[src/rtl/input_conditioner_pkg.sv]
// Shared constants and types for the switch/button input conditioner.
//   SW_WIDTH          board switch count
//   DEBOUNCE_DEFAULT  10 ms at 100 MHz
//   DEBOUNCE_SIM      short debounce window used by benches
//   db_out_t          per-bit conditioned outputs (level + edge pulses)
package input_conditioner_pkg;

  localparam int SW_WIDTH         = 16;
  localparam int DEBOUNCE_DEFAULT = 1_000_000;
  localparam int DEBOUNCE_SIM     = 4;

  typedef struct packed {
    logic level;
    logic rise;
    logic fall;
  } db_out_t;

  // A one-cycle window still needs a 1-bit counter to stay a legal vector.
  function automatic int cnt_width(input int cycles);
    return (cycles > 1) ? $clog2(cycles) : 1;
  endfunction

endpackage

[src/rtl/input_conditioner_debounce_bit.sv]
// Single-bit synchroniser + debouncer + edge detector.
//   clk, rstn : clock, async active-low reset
//   raw       : asynchronous pin input
//   out       : registered debounced level and one-cycle rise/fall pulses
//   accept    : combinational "level changes at this edge" strobe, used by
//               the parent to register changed_o alongside the pulses
module debounce_bit
  import input_conditioner_pkg::*;
#(
  parameter int   SYNC_STAGES     = 2,
  parameter int   DEBOUNCE_CYCLES = DEBOUNCE_DEFAULT,
  parameter logic RESET_VAL       = 1'b0
) (
  input  logic    clk,
  input  logic    rstn,
  input  logic    raw,
  output db_out_t out,
  output logic    accept
);

  localparam int            CW      = cnt_width(DEBOUNCE_CYCLES);
  localparam logic [CW-1:0] CNT_MAX = CW'(DEBOUNCE_CYCLES - 1);

  logic [SYNC_STAGES-1:0] sync_r;
  logic                   sync_q;
  logic [CW-1:0]          cnt;
  logic                   level_q, rise_q, fall_q;
  logic                   pending;

  assign sync_q  = sync_r[SYNC_STAGES-1];
  assign pending = (sync_q != level_q);
  // Counter saturates at CNT_MAX by construction: reaching it while pending
  // always accepts and clears, so no wrap is possible.
  assign accept  = pending && (cnt == CNT_MAX);

  always_ff @(posedge clk or negedge rstn) begin
    if (!rstn) begin
      sync_r  <= {SYNC_STAGES{RESET_VAL}};
      cnt     <= '0;
      level_q <= RESET_VAL;
      rise_q  <= 1'b0;
      fall_q  <= 1'b0;
    end else begin
      sync_r <= {sync_r[SYNC_STAGES-2:0], raw};
      rise_q <= accept &&  sync_q;
      fall_q <= accept && !sync_q;
      if (accept) begin
        level_q <= sync_q;
        cnt     <= '0;
      end else if (pending) begin
        cnt <= cnt + 1'b1;
      end else begin
        // Input returned to the accepted level: drop the partial count.
        cnt <= '0;
      end
    end
  end

  assign out.level = level_q;
  assign out.rise  = rise_q;
  assign out.fall  = fall_q;

endmodule

[src/rtl/input_conditioner.sv]
// Conditions WIDTH asynchronous switch/button inputs for the control logic.
//   clk, rstn : clock, async active-low reset
//   raw_i     : raw pin inputs (asynchronous)
//   level_o   : debounced levels (registered)
//   rise_o    : one-cycle 0->1 pulses (registered)
//   fall_o    : one-cycle 1->0 pulses (registered)
//   changed_o : OR of all pulses, aligned with them (registered)
// SYNC_STAGES must be >= 2 and DEBOUNCE_CYCLES >= 1.
module input_conditioner
  import input_conditioner_pkg::*;
#(
  parameter int               WIDTH           = SW_WIDTH,
  parameter int               SYNC_STAGES     = 2,
  parameter int               DEBOUNCE_CYCLES = DEBOUNCE_DEFAULT,
  parameter logic [WIDTH-1:0] RESET_VAL       = '0
) (
  input  logic             clk,
  input  logic             rstn,
  input  logic [WIDTH-1:0] raw_i,
  output logic [WIDTH-1:0] level_o,
  output logic [WIDTH-1:0] rise_o,
  output logic [WIDTH-1:0] fall_o,
  output logic             changed_o
);

  db_out_t          bit_out [WIDTH];
  logic [WIDTH-1:0] accept;
  logic             changed_q;

  for (genvar g = 0; g < WIDTH; g++) begin : g_bit
    debounce_bit #(
      .SYNC_STAGES     (SYNC_STAGES),
      .DEBOUNCE_CYCLES (DEBOUNCE_CYCLES),
      .RESET_VAL       (RESET_VAL[g])
    ) u_bit (
      .clk    (clk),
      .rstn   (rstn),
      .raw    (raw_i[g]),
      .out    (bit_out[g]),
      .accept (accept[g])
    );
    assign level_o[g] = bit_out[g].level;
    assign rise_o[g]  = bit_out[g].rise;
    assign fall_o[g]  = bit_out[g].fall;
  end

  // Registered from the per-bit accept strobes (not from the pulse flops) so
  // it lands in the same cycle as rise_o/fall_o rather than one later.
  always_ff @(posedge clk or negedge rstn) begin
    if (!rstn) changed_q <= 1'b0;
    else       changed_q <= |accept;
  end

  assign changed_o = changed_q;

endmodule

[config.mk]
export PLATFORM = asap7
export DESIGN_NAME = input_conditioner
export DESIGN_NICKNAME = d
export VERILOG_FILES = /design/src/rtl/input_conditioner_pkg.sv /design/src/rtl/input_conditioner_debounce_bit.sv /design/src/rtl/input_conditioner.sv
export SDC_FILE = /design/constraint.sdc
export NUM_CORES = 1
export LEC_CHECK = 0
export ABC_CLOCK_PERIOD_IN_PS = 460
export BUFFER_PORTS_ARGS = -buffer_cell BUFx3_ASAP7_75t_R
export CAP_MARGIN = 20
export CORE_MARGIN = 1
export CORE_UTILIZATION = 60
export CORNER = TC
export DETAILED_ROUTE_END_ITERATION = 8
export PLACE_DENSITY_LB_ADDON = 0.2
export RECOVER_POWER = 25
export SYNTH_ARGS = -nofsm -noshare
export SYNTH_HDL_FRONTEND = slang
export SYNTH_SLANG_ARGS = --single-unit
[constraint.sdc]
# times in ps, capacitances in fF
create_clock -name clk -period 460 [get_ports clk]
set_input_delay 23 -clock clk [delete_from_list [all_inputs] [get_ports clk]]
set_output_delay 23 -clock clk [all_outputs]
set_load 1 [all_outputs]
---- Yosys cells after proc, flatten, opt, wreduce, memory -nomap -nowiden ----
Cells that the tools add are included.
storage, ports and cells
  output and inout bits ................... 49
  bits of input ports ..................... 18
  register bits after elaboration ......... 401
operators by class
  multiplexer cells ....................... 32
  eq/ne operators ......................... 32
  add/sub/neg operators ................... 16
  reductions and logical operators ........ 65
operator list
  operator                 number
  $mux W20                 32
  $add A20 B1 Y20 const B  16
  $eq A20 B20 Y1 const B   16
  $logic_and A1 B1 Y1      48
  $logic_not A1 Y1         16
  $ne A1 B1 Y1             16
  $reduce_or A16 Y1        1

---- Logic depth before layout (Yosys ltp) ----
Gate-level depths: netlist of the first run.
  depth in word-level cells ............... 3
  depth in mapped cells ................... 7
  depth with buffers taken out ............ 6

---- By module ----
Synthesis of the first run repeated with hierarchy kept, for this count alone.
unflattened totals
  cell total of the unflattened synthesis .. 2016
  area, all modules ....................... 303.658 um^2
by module, submodules not included
  module                              area an instance (um^2)  cells an instance  instances
  debounce_bit (g_bit[10].u_bit ...)  18.939                   126                15
  debounce_bit (g_bit[0].u_bit)       18.590                   118                1
  input_conditioner                   0.977                    8                  1

---- Worst setup path after synthesis of the first run ----
Ideal clock, no wire load.
  path type ............................... register -> register
  start point ............................. register g_bit[1].u_bit.cnt[0]
  end point ............................... register g_bit[1].u_bit.cnt[17]
  setup slack ............................. 60.9 ps
  stages on the path, launching flop included .. 7
  required time ........................... 441.5 ps
  arrival ................................. 380.6 ps
  buffers on the path ..................... 0
  cell sequence ........................... DFFASRHQNx1 -> OR5x1 -> OR5x1 -> OR5x1 -> OR5x1 -> XOR2x2 -> AND2x4
between the ends
  cells in the longest elaborated chain, start to end .. 3
  elaborated cells on any way between the ends .. 5
  classes of those cells .................. add/sub: 1; eq/ne: 1; mux: 2; reduce/logical: 1
RTL lines
  item                                               RTL line                                                                    RTL
  start, declared                                    input_conditioner_debounce_bit.sv:26                                        logic [CW-1:0] cnt;
  start signal, assigned                             input_conditioner_debounce_bit.sv:51                                        cnt <= cnt + 1'b1;
  $add A20 B1 Y20 or $eq A20 B20 Y1 (tied branches)  input_conditioner_debounce_bit.sv:51, input_conditioner_debounce_bit.sv:34
  $mux W20 or $logic_and A1 B1 Y1 (tied branches)    input_conditioner_debounce_bit.sv:50, input_conditioner_debounce_bit.sv:34
  $mux W20 (*)                                       input_conditioner_debounce_bit.sv:47                                        if (accept) begin
Every way passes the cells marked *; elsewhere a longest branch is shown, timed or not.
A chain may end at the register's enable or synchronous reset.

---- Worst setup path in the final report of the first run ----
Same ends and word-level chain as after synthesis.

==> run metrics, run 1 <==
Tcrit/Tclk final approximately nine tenths; fin cells around 2400; Inserted Clock Buffers between 40 and 50; dpl hpwl roughly 2.8 mm; Final min period around 410 ps; total track usage 9.63%; row cnt a little under 80; Worst setup EP type flip-flop; Sum Neg Setup Slack 0 ps; Design Area, Final roughly 310 sq um; Antenna Nets Post-Route 0; hold_ws between 15 and 20 ps; drt drc 0; multi-input logic area 106 sq um; chip width between 20 and 25 microns; Initial Util between 60 and 70%; storage element area about 150 sq um; Root Driver BUFx4; Setup WS pre-CTS between 40 and 50 ps; peak supply drop approximately 0.005 V; PortBufs 66; CTS HTree Levels 2; grt total ovfl 0; ant diodes 0; register area share after synthesis a little under three fifths; TritonCTS Sinks 401; clock skew 8.89 ps; M3 Use GR roughly a fifth; first-pass GRT wire length ~7 mm; Routed Wire Length ~4.2 mm; worst r2r dst g_bit[1].u_bit.cnt[17]; Nets between 2000 and 2500; cell at the slowest stage of the critical path DFFASRHQNx1; violated checks capacitance limit, slew limit; Setup-failing EPs final 0; vias in the first global route 15800; clock latency on the worst-skew pair 106 ps; worst-case clock buffer depth 3; Post-Syn Area per Cell around 0.16 sq um; number of synthesized register bits 401; core area between 400 and 500 sq um; total number of vias about 17000; worst hold path stage count 7; CTS tree built; flop2flop setup slack between 40 and 50 ps; Pleak between 200 and 250 nW; gr busiest metal M2; crit start category flip-flop; initial drt markers approximately 510; GR Util M4 2.44%; final core utilization a little over two thirds; Top cell by count, worst path OR5x1; max_slew headroom -64.5%; Slew @ Worst Pin 526 ps; outcome finished with violations; vias per cell between 6 and 7; Synthesis Warnings 1; worst hold path type input pin to flip-flop; M2 usage a little under a quarter; die area around 540 sq um; layout cell share with drive strength beyond 1 a little under a quarter; min-delay src raw_i[12]; Netlist Area Pre-Place 270 sq um; IO Count 67; slowest stage delay, CP roughly 75 ps; Yosys cell types 24; drt wl/cell about 1.7 microns; PwrDens 5150 mW/mm^2; RR Startpoint g_bit[1].u_bit.cnt[0]; Reg2Reg Depth 6; CP Data Required Time about 550 ps; pin count of the biggest net entering global routing approximately 110; commonest non-fill, non-tap cells in the layout DFFASRHQNx1 (401), TIEHIx1 (401), AND3x1 (243), NAND2x1 (197), INVx1 (144); DRT Pass-1 Iters 4; Post-Synthesis Cells approximately 1700; Hold Path Sink g_bit[12].u_bit.sync_r[0]; Pwr Total 1.61 mW; area post-placement ~300 sq um; Setup CP Type flip-flop to flip-flop; final hold vios 0; fin worst setup slack about 45 ps; Fill cells roughly 2200; Critical Path AT 502 ps; Die H approximately 23 microns; Clock Pin Slew Worst Setup and Hold Paths around 16 ps; gpl congestion 0.562; max frequency between 2000 and 2500 MHz; CP Cell Sequence OR5x1 > OR5x1 > OR5x1 > OR5x1 > XOR2x2 > AND2x4; unrepaired setup endpoints after global routing false; Max-cap violations 2; Final Max Slew Viols 322; P&R area growth vs syn 16.1%; CP max FO 6; placed cell count ~2300
area by class of cell:
cell class / count / share of cell area, %
sequential: 401 / 48.6
multi-input combinational: 1086 / 33.9
tie: 401 / 5.60
timing repair buffer: 173 / 4.27
clock buffer: 78 / 3.98
inverter: 144 / 2.01
tap: 156 / 1.45
clock inverter: 8 / 0.186
kinds of logic after synthesis:
| logic type | Yosys count | synth area share [%] |
|---|---|---|
| and+or+nand+nor | 936 | 31.6 |
| DFF | 401 | 56.4 |
| buffers and inverters | 213 | 4.20 |
| xor gates and xnor gates | 81 | 4.82 |
| AOI/OAI and AO/OA | 69 | 2.94 |
| other | 1 | 0.0162 |
worst max path at each step:
stage                     startpoint                endpoint  slack [ps]  cells after the start
3_3_place_gp   g_bit[1].u_bit.cnt[0]  g_bit[1].u_bit.cnt[17]          51                      6
4_1_cts        g_bit[1].u_bit.cnt[0]  g_bit[1].u_bit.cnt[17]          44                      6
6_report       g_bit[1].u_bit.cnt[0]  g_bit[1].u_bit.cnt[17]          45                      6
3_5_place_dp   g_bit[1].u_bit.cnt[0]  g_bit[1].u_bit.cnt[17]          49                      6
5_1_grt        g_bit[1].u_bit.cnt[0]  g_bit[1].u_bit.cnt[17]          38                      6
2_1_floorplan  g_bit[1].u_bit.cnt[0]  g_bit[1].u_bit.cnt[17]          61                      6
registers in the layout (all words and copies together) (netlist names):
register             count
g_bit.u_bit.cnt        320
g_bit.u_bit.fall_q      16
g_bit.u_bit.level_q     16
g_bit.u_bit.sync_r      32
g_bit.u_bit.rise_q      16
changed_o                1
worst max-delay path: cells and delay by family, from the launching register on:
family        cells  cell delay (ps)
simple gates      5              281
xor+xnor          1               40
flops             1               75
where the power goes:
part	internal (mW)	total, mW	switching, mW
clock network	0.519	0.881	0.362
logic	0.0370	0.107	0.0696
registers	0.609	0.625	0.0166
total	1.16	1.61	0.449
repair_timing:
item                                    4_1_cts  5_1_grt
endpoints found under the setup margin        0        0
endpoints found under the hold margin       149        0
hold buffers                                102        0
setup buffers                                 0        0
synth_stat cells (all sizes together):
cell type	count	share of area (%)
DFFASRHQN	401	56
AND3	243	7.9
NAND2	197	6.4
INV	144	2.3
OR3	115	3.7
AND2	106	3.5
OR2	93	3.0
BUF	69	1.9
XOR2	61	3.6
OR4	51	1.9
OAI21	47	2.0
NOR2	40	1.3
OR5	40	1.7
AND4	30	1.1
XNOR2	20	1.2
AND5	13	0.56
AOI21	10	0.43
OA211	7	0.30
NAND3	4	0.24
NOR3	4	0.24
AO21	3	0.097
OA21	2	0.076
TIEHI	1	0.016
per-layer routing:
layer / wire [microns] / part of all wire (%)
M2: 1550 / 37
M5: 93 / 2.2
M6: 0 / 0
M3: 2180 / 52
M4: 404 / 9.6
M7: 0 / 0
No activity file was read; power rests on OpenSTA's default activity.
==> inputs of run 2 (changes only) <==
--- a/config.mk
+++ b/config.mk
@@ -12,7 +12,7 @@
 export CORE_UTILIZATION = 60
 export CORNER = TC
 export DETAILED_ROUTE_END_ITERATION = 8
-export PLACE_DENSITY_LB_ADDON = 0.2
+export PLACE_DENSITY = 0.8
 export RECOVER_POWER = 25
 export SYNTH_ARGS = -nofsm -noshare
 export SYNTH_HDL_FRONTEND = slang
==> run 2 against run 1 <==
Against the previous run:
- the flow finishes with violations (slew limit)
- core utilization decreased by 0.085 points
- critical path depth stayed put
- largest cell class unchanged
- worst hold slack better by 1.3 ps
- clock skew down 0.32 ps
- critical endpoint unchanged
- highest routed layer unchanged
- fmax shrank 2.1%
==> run metrics, run 2 (synthesized netlist as in run 1, its figures left out) <==
outcome finished with violations; violated checks slew limit; max FFs per register 320 (unchanged); placed cell count 2261 (+0.089%); Pleak 214 nW (-0.20%); CTS HTree Levels 2 (unchanged); drt wl/cell 1.72 microns (-0.52%); biggest regs g_bit.u_bit.cnt x320, g_bit.u_bit.sync_r x32; commonest non-fill, non-tap cells in the layout DFFASRHQNx1 (401), TIEHIx1 (401), AND3x1 (243), NAND2x1 (197), INVx1 (144); Pwr Total 1.60 mW (-1.1%); P&R area growth vs syn 16.0%; multi-input logic area 106 sq um (unchanged); worst setup path startpoint g_bit[1].u_bit.cnt[0]; family with the most delay on the worst path simple AND/OR/NAND/NOR gates; ant diodes 0 (unchanged); fin cells 2443 (-0.16%); grt total ovfl 0 (unchanged); slowest stage delay, CP 75 ps (about the same); total track usage 9.62% (-0.013 points); Inserted Clock Buffers 47 (unchanged); worst hold path stage count 7 (unchanged); Routed Wire Length 4.20 mm (-0.69%); core area 446 sq um (unchanged); CP Cell Sequence OR5x1 > OR5x1 > OR5x1 > OR5x1 > XOR2x2 > AND2x4; total number of vias 16900 (+0.071%); Antenna Nets Post-Route 0 (unchanged); Die H 23.2 microns (unchanged); Sum Neg Setup Slack 0 ps (unchanged); drt drc 0 (unchanged); Final Max Slew Viols 338 (+5.0%); vias in the first global route 15900 (+0.68%); pin count of the biggest net entering global routing 94 (-18%); PortBufs 66 (unchanged); initial drt markers 494 (-3.7%); Top cell by count, worst path OR5x1; TritonCTS Sinks 401 (unchanged); Levels on crit path 6 (unchanged); Post CTS Setup Buffer Count 0 (unchanged); most flop-heavy register g_bit.u_bit.cnt; DRT Pass-1 Iters 4 (unchanged); CP Data Required Time 542 ps (-5 ps); Final min period 424 ps (+9.10 ps); Reg2Reg Depth 6 (unchanged); dpl hpwl 2.80 mm (-0.67%); Setup-failing EPs final 0 (unchanged); Initial Util 60.5% (unchanged); RR Startpoint g_bit[1].u_bit.cnt[0]; storage element area 152 sq um (unchanged); row cnt 78 (unchanged); clock latency on the worst-skew pair 105 ps (about the same); Fill cells 2151 (-1.9%); Clock Pin Slew Worst Setup and Hold Paths 16 ps (about the same); CP bufs+invs 0 (unchanged); gpl congestion 0.550 (-2.0%); chip width 23.2 microns (unchanged); vias per cell 6.92 (+0.23%); PwrDens 5100 mW/mm^2 (-0.99%); Max-cap violations 0 (-2); IO Count 67 (unchanged); Root Driver BUFx4; Tcrit/Tclk final 92.2% (+2.0 points); unrepaired setup endpoints after global routing false; worst-case clock buffer depth 3 (unchanged); min-delay src raw_i[12]; first-pass GRT wire length 7.13 mm (-0.13%); Critical Path AT 506 ps (+4 ps); layout cell share with drive strength beyond 1 23.8% (-0.13 points); CTS tree built; max_slew headroom -29.9% (+35 points); worst hold path type input pin to flip-flop; die area 538 sq um (unchanged); peak supply drop 0.00352 V (-29%); Nets 2274 (+0.088%); Slew @ Worst Pin 416 ps (-111 ps); Setup CP Type flip-flop to flip-flop; max frequency 2360 MHz (-2.1%); Worst setup EP type flip-flop; final hold vios 0 (unchanged); clock skew 8.57 ps (-0.324 ps); CP max FO 6 (unchanged); cell at the slowest stage of the critical path DFFASRHQNx1; crit start category flip-flop
## run 2: cell types whose count changed in the layout (fill, tap and decap cells not counted), sizes merged
cell	before	now
INV	152	146
BUF	251	253
## run 2: final timing paths
kind | slack, ps | end
max in group asynchronous | 261 | g_bit[8].u_bit.cnt[10]
min reg2reg | 42 | g_bit[1].u_bit.sync_r[1]
max | 36 | g_bit[1].u_bit.cnt[17]
min in group asynchronous | 48 | g_bit[11].u_bit.cnt[17]
min | 21 | g_bit[12].u_bit.sync_r[0]
max reg2reg | 36 | g_bit[1].u_bit.cnt[17]
## run 2: stage by stage
stage	area [sq um]	hold slack [ps]	setup WS, ps	util [%]
6_report	313	21.1	36.1	70.1
5_1_grt	313	12.3	31.8	70.1
4_1_cts	313	2.59	38.5	70.3
3_5_place_dp	293	27.1	45.5	65.8
3_3_place_gp	293	27.0	51.1	65.8
2_1_floorplan	287	1.84	60.9	-
## run 2: what timing repair did
item,CTS,global route
setup endpoints to repair,0,0
hold buffers,101,1
hold endpoints to repair,131,19
## run 2: worst min-delay path: cells and delay by family
family	cells	cell delay, ps
buffers and inverters	7	116
## run 2: cell type report
class / instances / share of cell area (%)
clock buffer: 78 / 3.96
clock inverter: 2 / 0.0466
inverter: 144 / 2.02
multi-input combinational: 1086 / 34.0
sequential: 401 / 48.6
tap: 156 / 1.46
tie: 401 / 5.61
timing repair buffer: 175 / 4.32
## run 2: metal layers
layer  part of all wire, %  wire length [microns]  track usage, %  vias to the layer above
M4                     9.1                    381            2.02                      109
M2                      36                   1500            22.4                     9512
M3                      53                   2210            20.7                      895
M1                       -                      -               -                     6390
M5                     2.4                    101            2.18                        0
M6                       0                      0               0                        0
M7                       0                      0               0                        -
## run 2: power breakdown
group | internal (mW) | switching (mW) | leakage [nW] | total (mW)
clock network | 0.508 | 0.355 | 16.8 | 0.863
registers | 0.609 | 0.0166 | 58.2 | 0.626
logic | 0.0371 | 0.0697 | 139 | 0.107
==> inputs of run 3 (changes only) <==
--- a/config.mk
+++ b/config.mk
@@ -5,6 +5,7 @@
 export SDC_FILE = /design/constraint.sdc
 export NUM_CORES = 1
 export LEC_CHECK = 0
+export ABC_AREA = 1
 export ABC_CLOCK_PERIOD_IN_PS = 460
 export BUFFER_PORTS_ARGS = -buffer_cell BUFx3_ASAP7_75t_R
 export CAP_MARGIN = 20
@@ -12,7 +13,7 @@
 export CORE_UTILIZATION = 60
 export CORNER = TC
 export DETAILED_ROUTE_END_ITERATION = 8
-export PLACE_DENSITY = 0.8
+export PLACE_DENSITY = 0.79
 export RECOVER_POWER = 25
 export SYNTH_ARGS = -nofsm -noshare
 export SYNTH_HDL_FRONTEND = slang
==> run 3 against run 2 <==
Against the previous run:
- the run ends with capacitance limit, slew limit unresolved
- worst hold slack got worse by 11 ps
- critical path depth did not move
- highest routed layer unchanged
- non-clock buffer count fell by 21
- routed wire length rose by 14%
- final cell count rose by 20%
- first-iteration DRC count fell by 25%
- clock-buffer cell count fell by 47
- combinational power rose by 11%
- setup slack improved by 120 ps
==> run metrics, run 3 <==
Setup-failing EPs final 0 (unchanged); Initial Util 60.5% (about the same); fin cells 2939 (+20%); outcome finished with violations; Clock Pin Slew Worst Setup and Hold Paths 20 ps (+4 ps); top routing layer used M5; Pleak 237 nW (+11%); TritonCTS Sinks 401 (unchanged); gpl congestion 0.567 (+3.0%); vias in the first global route 18700 (+18%); Post CTS Setup Buffer Count 0 (unchanged); ant diodes 0 (unchanged); Die H 24.8 microns (+7.0%); first-pass GRT wire length 8.23 mm (+15%); Antenna Nets Post-Route 0 (unchanged); synth top area cells DFFASRHQNx1 (49%), NOR2x1 (7.5%), NAND2x1 (7.2%); Worst setup EP type flip-flop; M2 WL 1.80 mm (+19%); Root Driver BUFx8; CP bufs+invs 1 (+1); CP max FO 12 (+6); Post-Syn Area per Cell 0.139 sq um (-12%); Slew @ Worst Pin 548 ps (+132 ps); clock skew 11.5 ps (+2.91 ps); Final Max Slew Viols 270 (-20%); pin count of the biggest net entering global routing 109 (+16%); Synth Flop Type DFFASRHQNx1; placed cell count 2813 (+24%); Routed Wire Length 4.80 mm (+14%); row cnt 84 (+7.7%); area post-placement 337 sq um (+15%); Inserted Clock Buffers 23 (-51%); worst setup path startpoint g_bit[5].u_bit.level_q; PwrDens 4230 mW/mm^2 (-17%); Synthesis Warnings 1 (unchanged); M4 WL 327 microns (-14%); cell taking the most area after synthesis DFFASRHQNx1; storage element area 152 sq um (unchanged); drt wl/cell 1.63 microns (-5.1%); worst hold path type input pin to flip-flop; CP Cell Sequence XOR2x2 > INVx1 > OR4x1 > NOR3x1 > NOR2x1 > NAND3x1; IO Count 67 (unchanged); grt total ovfl 0 (unchanged); area share of the largest cell type after synthesis 48.6% (-7.8 points); synth cell count leaders DFFASRHQNx1 (401), INVx1 (373), NOR2x1 (269), NAND2x1 (259), AND3x1 (221); Sum Neg Setup Slack 0 ps (unchanged); violated checks capacitance limit, slew limit; crit start category flip-flop; Netlist Area Pre-Place 313 sq um (+16%); CP Data Required Time 529 ps (-13 ps); most flop-heavy register g_bit.u_bit.cnt; total track usage 9.53% (-0.095 points); core area 517 sq um (+16%); initial drt markers 369 (-25%); P&R area growth vs syn 12.4%; min-delay src raw_i[14]; DRT Pass-1 Iters 4 (unchanged); commonest non-fill, non-tap cells in the layout DFFASRHQNx1 (401), TIEHIx1 (401), INVx1 (373), NOR2x1 (269), NAND2x1 (259); family with the most delay on the worst path simple AND/OR/NAND/NOR gates; most frequent cell after synthesis DFFASRHQNx1; CTS HTree Levels 1 (-1); max FFs per register 320 (unchanged); Setup CP Type flip-flop to flip-flop; layout cell share with drive strength beyond 1 18.3% (-5.5 points); Yosys cell types 33 (+38%); biggest regs g_bit.u_bit.cnt x320, g_bit.u_bit.sync_r x32; multi-input logic area 138 sq um (+30%); Fill cells 2702 (+26%); Final min period 305 ps (-119 ps); cell at the slowest stage of the critical path DFFASRHQNx1; worst-case clock buffer depth 3 (unchanged); Tcrit/Tclk final 66.3% (-26 points); Pwr Total 1.49 mW (-6.9%); max frequency 3280 MHz (+39%); RR Startpoint g_bit[5].u_bit.level_q; Post-Synthesis Cells 2242 (+32%); PortBufs 66 (unchanged); unrepaired setup endpoints after global routing false; routed wl M3 2.59 mm (+17%); CTS tree built; FFs w/ async S/R, synth 100% (unchanged); dpl hpwl 3.50 mm (+25%); die area 617 sq um (+15%); Design Area, Final 351 sq um (+12%); CTS hold repair buffers 84 (-17%); number of synthesized register bits 401 (unchanged); total number of vias 19400 (+15%); peak supply drop 0.00266 V (-25%); slowest stage delay, CP 72 ps (-4 ps); drt drc 0 (unchanged); final hold vios 0 (unchanged); clock latency on the worst-skew pair 98 ps (-7 ps); Critical Path AT 374 ps (-132 ps); Max-cap violations 1 (+1); vias per cell 6.59 (-4.8%); Nets 2772 (+22%); register area share after synthesis 48.6% (-7.8 points); chip width 24.8 microns (+7.0%); max_slew headroom -71.2% (-41 points)
-- run 3: final timing paths --
kind	endpoint	slack [ps]	cells after the start
setup / recovery	changed_o	155	6
hold / removal	g_bit[14].u_bit.sync_r[0]	10	6
setup reg to reg	changed_o	155	6
hold reg to reg	g_bit[12].u_bit.sync_r[1]	41	1
max in group asynchronous	g_bit[5].u_bit.cnt[10]	206	5
min in group asynchronous	g_bit[1].u_bit.rise_q	67	5
-- run 3: cell type report --
cell class	count	share of cell area (%)
clock inverter	11	0.357
clock buffer	31	2.31
tie	401	4.99
tap	168	1.39
inverter	388	4.91
timing repair buffer	154	3.40
multi-input combinational	1385	39.4
sequential	401	43.2
-- run 3: layer usage --
metal,up-vias,GRT usage (%)
M1,7572,-
M2,11000,22.0
M3,771,21.5
M4,67,1.47
M5,0,1.23
M6,0,0
M7,-,0
-- run 3: metrics by stage --
stage                     hold slack (ps)  utilization, %  setup slack [ps]
after floorplan                      1.84               -               196
after global placement               27.0            65.2               163
after detailed placement             27.1            65.2               157
after CTS                            5.61            68.2               153
after global routing                 6.80            68.0               140
final                                10.5            68.0               155
-- run 3: cell families after synthesis --
group / after synthesis / share of synthesized area [%]
xor gates and xnor gates: 33 / 1.69
AOI/OAI and AO/OA: 290 / 9.80
other: 1 / 0.0140
buffers and inverters: 455 / 7.10
and+or+nand+nor: 1062 / 32.8
DFF: 401 / 48.6
-- run 3: power by group --
group          internal [mW]  leakage (nW)  switching (mW)
sequential             0.606          58.2          0.0126
combinational         0.0344           165          0.0849
clock                  0.381          13.8           0.367
total                   1.02           237           0.464
-- run 3: worst register-to-register path, stage by stage (launching register included) --
cell,delay (ps)
DFFASRHQNx1,72
XOR2x2,59
INVx1,31
OR4x1,44
NOR3x1,22
NOR2x1,27
NAND3x1,25
